<file path="config.mk">
export PLATFORM = ihp-sg13g2
export DESIGN_NAME = inst_fetch
export DESIGN_NICKNAME = d
export VERILOG_FILES = /design/src/rtl/inst_fetch.sv
export SDC_FILE = /design/constraint.sdc
export NUM_CORES = 1
export LEC_CHECK = 0
export BUFFER_PORTS_ARGS = -buffer_cell sg13g2_buf_4
export CAP_MARGIN = 20
export CORE_UTILIZATION = 25
export CTS_BUF_LIST = sg13g2_buf_4 sg13g2_buf_8 sg13g2_buf_16
export CTS_CLUSTER_DIAMETER = 50
export DETAILED_ROUTE_END_ITERATION = 6
export PLACE_DENSITY = 0.52
export SLEW_MARGIN = 10
export SYNTH_ARGS = -nofsm -noshare
export SYNTH_HDL_FRONTEND = slang
export SYNTH_SLANG_ARGS = --single-unit
</file>
<file path="constraint.sdc">
create_clock -name i_clk -period 3.7 [get_ports i_clk]
set_clock_uncertainty 0.15 [all_clocks]
set_input_delay 0.37 -clock i_clk [delete_from_list [all_inputs] [get_ports i_clk]]
set_output_delay 0.37 -clock i_clk [all_outputs]
set_load 0.02 [all_outputs]
</file>
<file path="src/rtl/inst_fetch.sv">
// Instruction fetch stage: drives the instruction memory address and
// holds the fetched instruction in a one-entry valid/ready slot.
module inst_fetch #(
  parameter int          MEM_SIZE   = 1024,
  parameter logic [31:0] RESET_PC   = 32'h0000_0000,
  parameter int          INST_WIDTH = 32,
  parameter int          AW         = $clog2(MEM_SIZE)
) (
  input  logic                  i_clk,
  input  logic                  i_rst,
  output logic [AW-1:0]         o_imem_addr,
  input  logic [INST_WIDTH-1:0] i_imem_inst,
  output logic                  o_valid,
  input  logic                  i_ready,
  output logic [INST_WIDTH-1:0] o_inst,
  output logic [31:0]           o_pc,
  output logic                  o_fault,
  input  logic                  i_redirect,
  input  logic [31:0]           i_redirect_pc,
  input  logic                  i_halt,
  output logic                  o_halted
);

  typedef enum logic {
    RUN    = 1'b0,
    HALTED = 1'b1
  } state_e;

  state_e                state_q, state_d;
  logic [31:0]           pc_q, pc_d;
  logic                  valid_q, valid_d;
  logic [INST_WIDTH-1:0] inst_q, inst_d;
  logic [31:0]           opc_q, opc_d;
  logic                  fault_q, fault_d;
  logic                  load;

  // Target low bits are forced to zero, so they are never read.
  logic unused_rpc_lo;
  assign unused_rpc_lo = ^i_redirect_pc[1:0];

  assign o_imem_addr = pc_q[AW-1:0];
  assign o_valid     = valid_q;
  assign o_inst      = inst_q;
  assign o_pc        = opc_q;
  assign o_fault     = fault_q;
  assign o_halted    = (state_q == HALTED) && !valid_q;

  // A new fetch fills the slot when running and the slot is free.
  assign load = (state_q == RUN) && !i_halt && !i_redirect
              && (!valid_q || i_ready);

  // Next-state logic: redirect beats load, hold and halt.
  always_comb begin
    state_d = state_q;
    pc_d    = pc_q;
    valid_d = valid_q;
    inst_d  = inst_q;
    opc_d   = opc_q;
    fault_d = fault_q;
    if (i_redirect) begin
      pc_d    = {i_redirect_pc[31:2], 2'b00};
      valid_d = 1'b0;
      state_d = RUN;
    end else begin
      if (load) begin
        inst_d  = i_imem_inst;
        opc_d   = pc_q;
        fault_d = |pc_q[31:AW];
        valid_d = 1'b1;
        pc_d    = pc_q + 32'd4;
      end else if (valid_q && i_ready) begin
        valid_d = 1'b0;
      end
      unique case (state_q)
        RUN:     if (i_halt)  state_d = HALTED;
        HALTED:  if (!i_halt) state_d = RUN;
        default: state_d = RUN;
      endcase
    end
  end

  // State and slot registers with synchronous reset.
  always_ff @(posedge i_clk) begin
    if (i_rst) begin
      state_q <= RUN;
      pc_q    <= RESET_PC;
      valid_q <= 1'b0;
      inst_q  <= '0;
      opc_q   <= '0;
      fault_q <= 1'b0;
    end else begin
      state_q <= state_d;
      pc_q    <= pc_d;
      valid_q <= valid_d;
      inst_q  <= inst_d;
      opc_q   <= opc_d;
      fault_q <= fault_d;
    end
  end

endmodule

</file>
# Word level (Yosys, flattened, before mapping)
# Cells that the tools add are included.
[classes] n_mux=5 reduce_logical=14 n_lt_le_gt_ge=0 n_shift=0 eq_ne=0 n_mul=0 n_bitwise=2 n_addsub=1 n_div=0
[ops] operator="2-to-1 mux 32 bit" n=2
[ops] operator="adder 32 x 3 -> 32 bit, second input constant" n=1
[ops] operator="OR reduction 22 bit" n=1
[ops] operator="logical AND 1 bit" n=5
[ops] operator="nonzero test 2 bit" n=2
[ops] operator="zero test 1 bit" n=3
[ops] operator="2-to-1 mux 1 bit" n=3
[ops] operator="inverter 1 bit" n=2
[ops] operator="AND reduction 2 bit" n=1
[ops] operator="OR reduction 2 bit" n=1
[ops] operator="logical OR 1 bit" n=1
[word_totals] ff_bits=99 latchBits=0 memories=0 elab_cells=29 inputBits=69 romBits=0 ram_bits=0

# Logic depth before layout (Yosys ltp)
# Gate-level depths: netlist (run 1).
[depth] word_depth=6 ltp_mapped=8 depth_no_buf=5

# Worst setup path after synthesis (run 1)
# Ideal clock, no wire load.
[synth_timing] path_kind="input port to flip-flop" start="input i_halt" end="register pc_q[13]" path_buffers=1 arrival_ns=1.110 required_time_ns=3.422 stages=6 path_slack_ns=2.312 path_cell_list="or2_1 > or4_1 > buf_2 > nor4_1 > xnor2_1 > a21oi_1"
[synth_via] elab_chain_len=5
[synth_lines] element="start, declared" line_no="20" rtl="input logic i_halt,"
[synth_lines] element="zero test 1 bit"
[synth_lines] element="logical AND 1 bit (2 in a row)" line_no="49" rtl="assign load = (state_q == RUN) && !i_halt && !i_redirect"
[synth_lines] element="logical AND 1 bit" line_no="50" rtl="&& (!valid_q || i_ready);"
[synth_lines] element="nonzero test 2 bit (no source line)"
[synth_lines] element="end signal, assigned" line_no="93" rtl="pc_q <= pc_d;"
[synth_lines] element="end, declared" line_no="30" rtl="logic [31:0] pc_q, pc_d;"
# No other way between the ends.
# A chain may end at the register's enable or synchronous reset.

# Worst setup path after layout (run 1)
[layout_timing] start="register valid_q (netlist: o_valid)" end="register opc_q[28] (netlist: o_pc[28])"
[layout_via] elab_chain_len=4
[layout_lines] element="start, declared" line_no="31" rtl="logic valid_q, valid_d;"
[layout_lines] element="start signal, assigned" line_no="94" rtl="valid_q <= valid_d;"
[layout_lines] element="zero test 1 bit" line_no="50"
[layout_lines] element="logical OR 1 bit" line_no="50"
[layout_lines] element="logical AND 1 bit" line_no="50"
[layout_lines] element="AND reduction 2 bit (no source line)"
[layout_lines] element="end signal, assigned" line_no="96" rtl="opc_q <= opc_d;"
[layout_lines] element="end, declared" line_no="33" rtl="logic [31:0] opc_q, opc_d;"
# No other way between the ends.

==> results of run 1 <==
-- layout by cell type (no fill, tap or decap), types with 14 or more instances in the layout --
master / count
buf_1: 47
nor2_1: 14
xnor2_1: 22
nand2_1: 143
o21ai_1: 25
inv_1: 17
buf_4: 139
buf_16: 16
a21oi_1: 94
tiehi: 95
nor4_1: 16
dfrbpq_1: 95
-- per-stage QoR --
step | setup slack, ns | instances | instance area [sq um] | power [mW] | utilization, %
finish | 1.78 | 786 | 11900 | 2.64 | 35.6
CTS | 1.72 | 786 | 11900 | 2.67 | 35.6
global route | 1.53 | 786 | 11900 | 2.73 | 35.6
global placement | 1.53 | 768 | 11200 | 1.69 | 33.3
floorplan | 2.31 | 645 | 9300 | 1.58 | -
detailed placement | 1.51 | 768 | 11200 | 1.69 | 33.3
-- cell type report --
| cell class | count | area (sq um) | share of cell area [%] |
|---|---|---|---|
| sequential | 95 | 4650 | 39.0 |
| multi-input combinational | 372 | 3360 | 28.1 |
| timing repair buffer | 186 | 2360 | 19.8 |
| clock buffer | 17 | 749 | 6.28 |
| tie | 99 | 719 | 6.02 |
| inverter | 16 | 87.1 | 0.730 |
| clock inverter | 1 | 5.44 | 0.0456 |
-- kinds of logic (layout without fill, tap and decap cells) --
kind of cell,after synthesis,after routing
compound gates,126,126
simple gates,223,223
xor+xnor,23,23
buf+inv,79,220
other cells,2,99
flops,95,95
-- metal layers --
layer / vias up / global-route usage, % / wire (microns)
Metal5: - / 0 / 0
Metal4: 0 / 0 / 143
Metal3: 22 / 9.61 / 9440
Metal2: 1839 / 14.0 / 11000
Metal1: 2277 / - / -
-- power by group through the flow --
stage,registers [mW],logic (mW),clock network (mW)
floorplan,1.49,0.0954,0
global placement,1.49,0.202,0
detailed placement,1.49,0.203,0
CTS,1.47,0.204,0.988
global route,1.48,0.224,1.03
finish,1.47,0.201,0.961
-- worst reg2reg max path, stage by stage, from the launching register on --
cell and delay (ns):
dfrbpq_1 0.20, nor2b_1 0.13, nor3_1 0.44, buf_1 0.29, buf_1 0.21, buf_1 0.21
nand2_1 0.10, a21oi_1 0.07
-- path summary, 6_finish.rpt --
| check | cells after the start | to | slack, ns |
|---|---|---|---|
| min | 2 | state_q$_SDFF_PP0_ | 0.09 |
| min reg2reg | 2 | o_pc[13]$_SDFFE_PP0P_ | 0.15 |
| max reg2reg | 7 | o_pc[28]$_SDFFE_PP0P_ | 1.78 |
| max | 7 | o_pc[28]$_SDFFE_PP0P_ | 1.78 |
-- state kept, by name, indices dropped and copies added (netlist names) --
signal / count
o_fault: 1
o_inst: 32
o_pc: 30
o_valid: 1
pc_q: 30
state_q: 1
==> impl_metrics.json, run 1 <==
{
  "rows": 48,
  "cts_buffer_depth": 2,
  "wire_per_inst_microns": 26.2,
  "yosysTopAreaCell": "dfrbpq_1",
  "synth_ff_type": "dfrbpq_1",
  "postCtsSetupBuffers": 0,
  "swShare_pct": 17.0,
  "p_leak_nw": 1410,
  "place_hpwl_microns": 16500,
  "p_sw_uw": 448,
  "period_minus_slack_ns": 1.92,
  "fin_nets": 856,
  "io_buffers": 139,
  "dr.pass1.iters": 4,
  "worst-path-buf-inv": 3,
  "worstPathRequired_ns": 3.72,
  "drive_above_1_share_pct": 20.4,
  "cp_max_fo": 8,
  "hold_class": "input port to flop",
  "clk_pin_slew_ns": 0.03,
  "drc": 0,
  "grt_max_degree": 17,
  "fp.dieH_microns": 220,
  "rr_startpoint": "o_valid$_SDFFE_PP0P_",
  "cts_buffers": 17,
  "critPathCaptureType": "flop",
  "die_w_microns": 220,
  "holdWs_ns": 0.0859,
  "start_util_pct": 25.6,
  "drt_wl_total_microns": 20600,
  "rsz0062_at_grt": "false",
  "worstSetupStartpointType": "flop",
  "vias": 4138,
  "synth-compound-area-share_pct": 13.5,
  "netlist_instances": 548,
  "fin_tns_setup_ns": 0,
  "peakVddDrop_mv": 8.09,
  "min_from": "i_halt",
  "p_int_mw": 2.19,
  "hold_buffers": 0,
  "cts_tree": "built",
  "cts_resized": 0,
  "crit_top_cell": "buf_1",
  "place.gp.congestion": 0.527,
  "fmax_mhz": 521,
  "ys_types": 27,
  "seq_area_frac_synth_pct": 54.1,
  "critPathKind": "flop to flop",
  "yosysWarnings": 1,
  "clockPowerShare_pct": 36.5,
  "n_antenna_cell": 0,
  "power.share.combinational_pct": 7.6,
  "viasPerCell": 5.26,
  "drtAntennaViolNets": 0,
  "tightestPinTransition_ns": 0.522,
  "cp_slowest_cell": "nor3_1",
  "synth.area.top_cells": "dfrbpq_1 54%, nand2_1 12%, a21oi_1 9.9%",
  "pwr-share-seq_pct": 55.9,
  "nWellTaps": 0,
  "synth_comb_area_leader": "simple AND/OR/NAND/NOR gates",
  "yosys-top-cells-count": "143 x nand2_1, 95 x dfrbpq_1, 94 x a21oi_1",
  "violations": "fanout limit",
  "syn_avg_cell_area_sq_um": 15.7,
  "die_area_sq_mm": 0.0486,
  "antenna_found_initial": 0,
  "power_density_mw_per_mm2": 221,
  "cap_violations": 0,
  "crit_chain": "nor2b_1, nor3_1, buf_1, buf_1, buf_1, nand2_1, a21oi_1",
  "grt.total_usage_pct": 5.80,
  "max_slew_margin_pct": 79.2,
  "synthXorXnorAreaFrac_pct": 3.88,
  "cts.sinks": 95,
  "fill_cells": 2220,
  "h-tree-depth": 4,
  "status": "finished, violations left",
  "overflow": 0,
  "cts_root_buf": "buf_8",
  "slowest_delay_ns": 0.44,
  "drt_iter0_drc": 135,
  "synth_mux_area_share_pct": 0,
  "synth.most_common_cell": "nand2_1",
  "netlist.area_leader.share_pct": 54.1,
  "worstSkewPairLatency_ns": 0.30,
  "crit_start": "o_valid$_SDFFE_PP0P_",
  "fp.coreArea_sq_mm": 0.0335,
  "fin_crit_sh_pct": 51.8,
  "synth-simple-area-share_pct": 21.6,
  "slew_violations": 0,
  "cp_top_family": "buffers and inverters",
  "setup_violations": 0,
  "hold_violations": 0,
  "io_pins": 146,
  "ys_ff_latch": 95,
  "grt_pass1_wl_microns": 31300,
  "netlist_area_sq_mm": 0.00860,
  "area.growth.synth_to_final_pct": 38.7,
  "grt_pass1_vias": 4530,
  "drv_fanout": 1,
  "worstPathArrival_ns": 1.94
}
Note: power is estimated with default switching activity, not from simulation.
==> run 2, diff against run 1 <==
- clock period: 3.7 -> 1.8 ns (I/O delays scaled with it)
==> run 2 against run 1 <==
The run still ends with fanout limit unresolved. Non-clock buffer count up 84. Via count up 7.0%. Clock power up 110%. Wire length up 4.7%. Critical path depth up 2. Global-route usage up 0.33 points. Sequential power up 110%. Core utilization up 3.7 points. Register-to-register slack worse by 1.6 ns. Worst setup slack worse by 1.7 ns. Cell area up 10%. Critical path type is now input port to flop. Largest cell class unchanged.
==> impl_metrics.json, run 2 (synthesized netlist as in run 1, its figures left out) <==
{
  "status": "finished, violations left",
  "violations": "fanout limit",
  "vias": 4426,
  "rows": 48,
  "reg2reg_to": "o_inst[31]$_SDFFE_PP0P_",
  "cap_violations": 0,
  "n_antenna_cell": 0,
  "fp.coreArea_sq_mm": 0.0335,
  "cts.sinks": 95,
  "place_hpwl_microns": 16800,
  "setup_slack_ns": 0.0837,
  "clk_pin_slew_ns": 0.03,
  "metal4_usage_pct": 0,
  "area.growth.synth_to_final_pct": 53.2,
  "cts_buffers": 17,
  "cts_buffer_depth": 2,
  "worstSetupStartpointType": "input port",
  "max_slew_margin_pct": 86.1,
  "worstSkewPairLatency_ns": 0.31,
  "fin_tns_setup_ns": 0,
  "endpoint": "o_inst[31]$_SDFFE_PP0P_",
  "grt_pass1_wl_microns": 33100,
  "antenna_found_initial": 0,
  "drc": 0,
  "hold_violations": 0,
  "critPathCaptureType": "flop",
  "slowest_delay_ns": 0.39,
  "drt_iter0_drc": 159,
  "drive_above_1_share_pct": 18.9,
  "grt_max_degree": 17,
  "cp_max_fo": 5,
  "grt.total_usage_pct": 6.13,
  "slew_violations": 0,
  "top_usage_layer": "Metal2",
  "power_density_mw_per_mm2": 420,
  "worstPathRequired_ns": 1.83,
  "peakVddDrop_mv": 10.5,
  "die_w_microns": 220,
  "hold_class": "input port to flop",
  "rrSetupSlack_ns": 0.16,
  "overflow": 0,
  "cp.depth": 9,
  "final_util_pct": 39.3,
  "wire_per_inst_microns": 24.8,
  "r2r.worst_path.cells": 7,
  "dpl_cell_area_sq_mm": 0.0113,
  "tightestPinTransition_ns": 0.348,
  "io_pins": 146,
  "drv_fanout": 1,
  "rr_startpoint": "o_valid$_SDFFE_PP0P_",
  "crit_start": "i_ready",
  "drtAntennaViolNets": 0,
  "metal3_usage_pct": 9.92,
  "io_buffers": 139,
  "worst-path-buf-inv": 5,
  "worstPathArrival_ns": 1.74,
  "fmax_mhz": 583,
  "fin_area_sq_mm": 0.0132,
  "fill_cells": 2163,
  "final_common_cell": "nand2_1",
  "place.gp.congestion": 0.529,
  "largest_register_ffs": 32,
  "viasPerCell": 5.09,
  "cp_slowest_cell": "dlygate4sd3_1",
  "grt_pass1_vias": 4875,
  "dr.pass1.iters": 4,
  "cts_tree": "built",
  "fin_nets": 940,
  "fin_crit_sh_pct": 95.3,
  "nWellTaps": 0,
  "dpl_worst_slack_ns": 0.238,
  "critPathKind": "input port to flop",
  "period_minus_slack_ns": 1.72,
  "cp_top_family": "buffers and inverters",
  "h-tree-depth": 4,
  "setup_violations": 0,
  "fp.dieH_microns": 220,
  "crit_chain": "dlygate4sd3_1, buf_4, nand2b_2, nand3_1, buf_1, buf_1, nand2_1, a21oi_1, dlygate4sd3_1",
  "start_util_pct": 25.6,
  "cts_root_buf": "buf_8",
  "drt_wl_total_microns": 21600,
  "final_cell_mix": "143 x nand2_1, 139 x buf_4, 95 x dfrbpq_1, 95 x tiehi, 94 x a21oi_1",
  "p_leak_nw": 1350,
  "grt_use_metal2_pct": 15.1,
  "die_area_sq_mm": 0.0486
}
-- run 2: worst min-delay path, cell delays in order --
cell and delay (ns):
buf_4 0.07, inv_1 0.09, and3_1 0.09
-- run 2: through the flow --
step | instances | total power [mW] | hold WS, ns
floorplan | 645 | 3.25 | 0.126
global placement | 783 | 3.48 | 0.138
detailed placement | 783 | 3.48 | 0.142
CTS | 868 | 5.60 | 0.00419
global route | 870 | 5.73 | 0.0119
finish | 870 | 5.53 | 0.0177
-- run 2: cell type report --
type	instances	area, sq um	area share [%]
Inverter	16	87.1	0.661
Multi-Input combinational cell	372	3370	25.6
Clock inverter	1	5.44	0.0413
Sequential cell	95	4650	35.3
Tie cell	99	719	5.45
Timing Repair Buffer	270	3590	27.2
Clock buffer	17	749	5.69
-- run 2: metal layers --
| metal | wire length, microns | share of wire (%) |
|---|---|---|
| Metal4 | 378 | 1.7 |
| Metal5 | 0 | 0 |
| Metal2 | 11500 | 53 |
| Metal3 | 9750 | 45 |
-- run 2: what timing repair did --
item,CTS,global route
setup buffers,0,1
setup endpoints to repair,0,3
hold buffers,67,1
endpoints found under the hold margin,63,1
gates resized for setup,0,4
-- run 2: worst min-delay path by stage --
stage	from	endpoint	slack [ns]	cells after the start
after CTS	i_redirect	state_q$_SDFF_PP0_	0.004	3
after global placement	o_inst[13]$_SDFFE_PP0P_	o_inst[13]$_SDFFE_PP0P_	0.14	2
after floorplan	i_halt	state_q$_SDFF_PP0_	0.13	1
after detailed placement	o_inst[13]$_SDFFE_PP0P_	o_inst[13]$_SDFFE_PP0P_	0.14	2
after global routing	i_redirect	state_q$_SDFF_PP0_	0.01	3
final	i_redirect	state_q$_SDFF_PP0_	0.02	3
-- run 2: where the power goes --
| group | switching (mW) | total, mW | internal (mW) |
|---|---|---|---|
| Sequential | 0.0548 | 3.02 | 2.97 |
| Clock | 0.653 | 1.99 | 1.33 |
| Combinational | 0.242 | 0.517 | 0.275 |
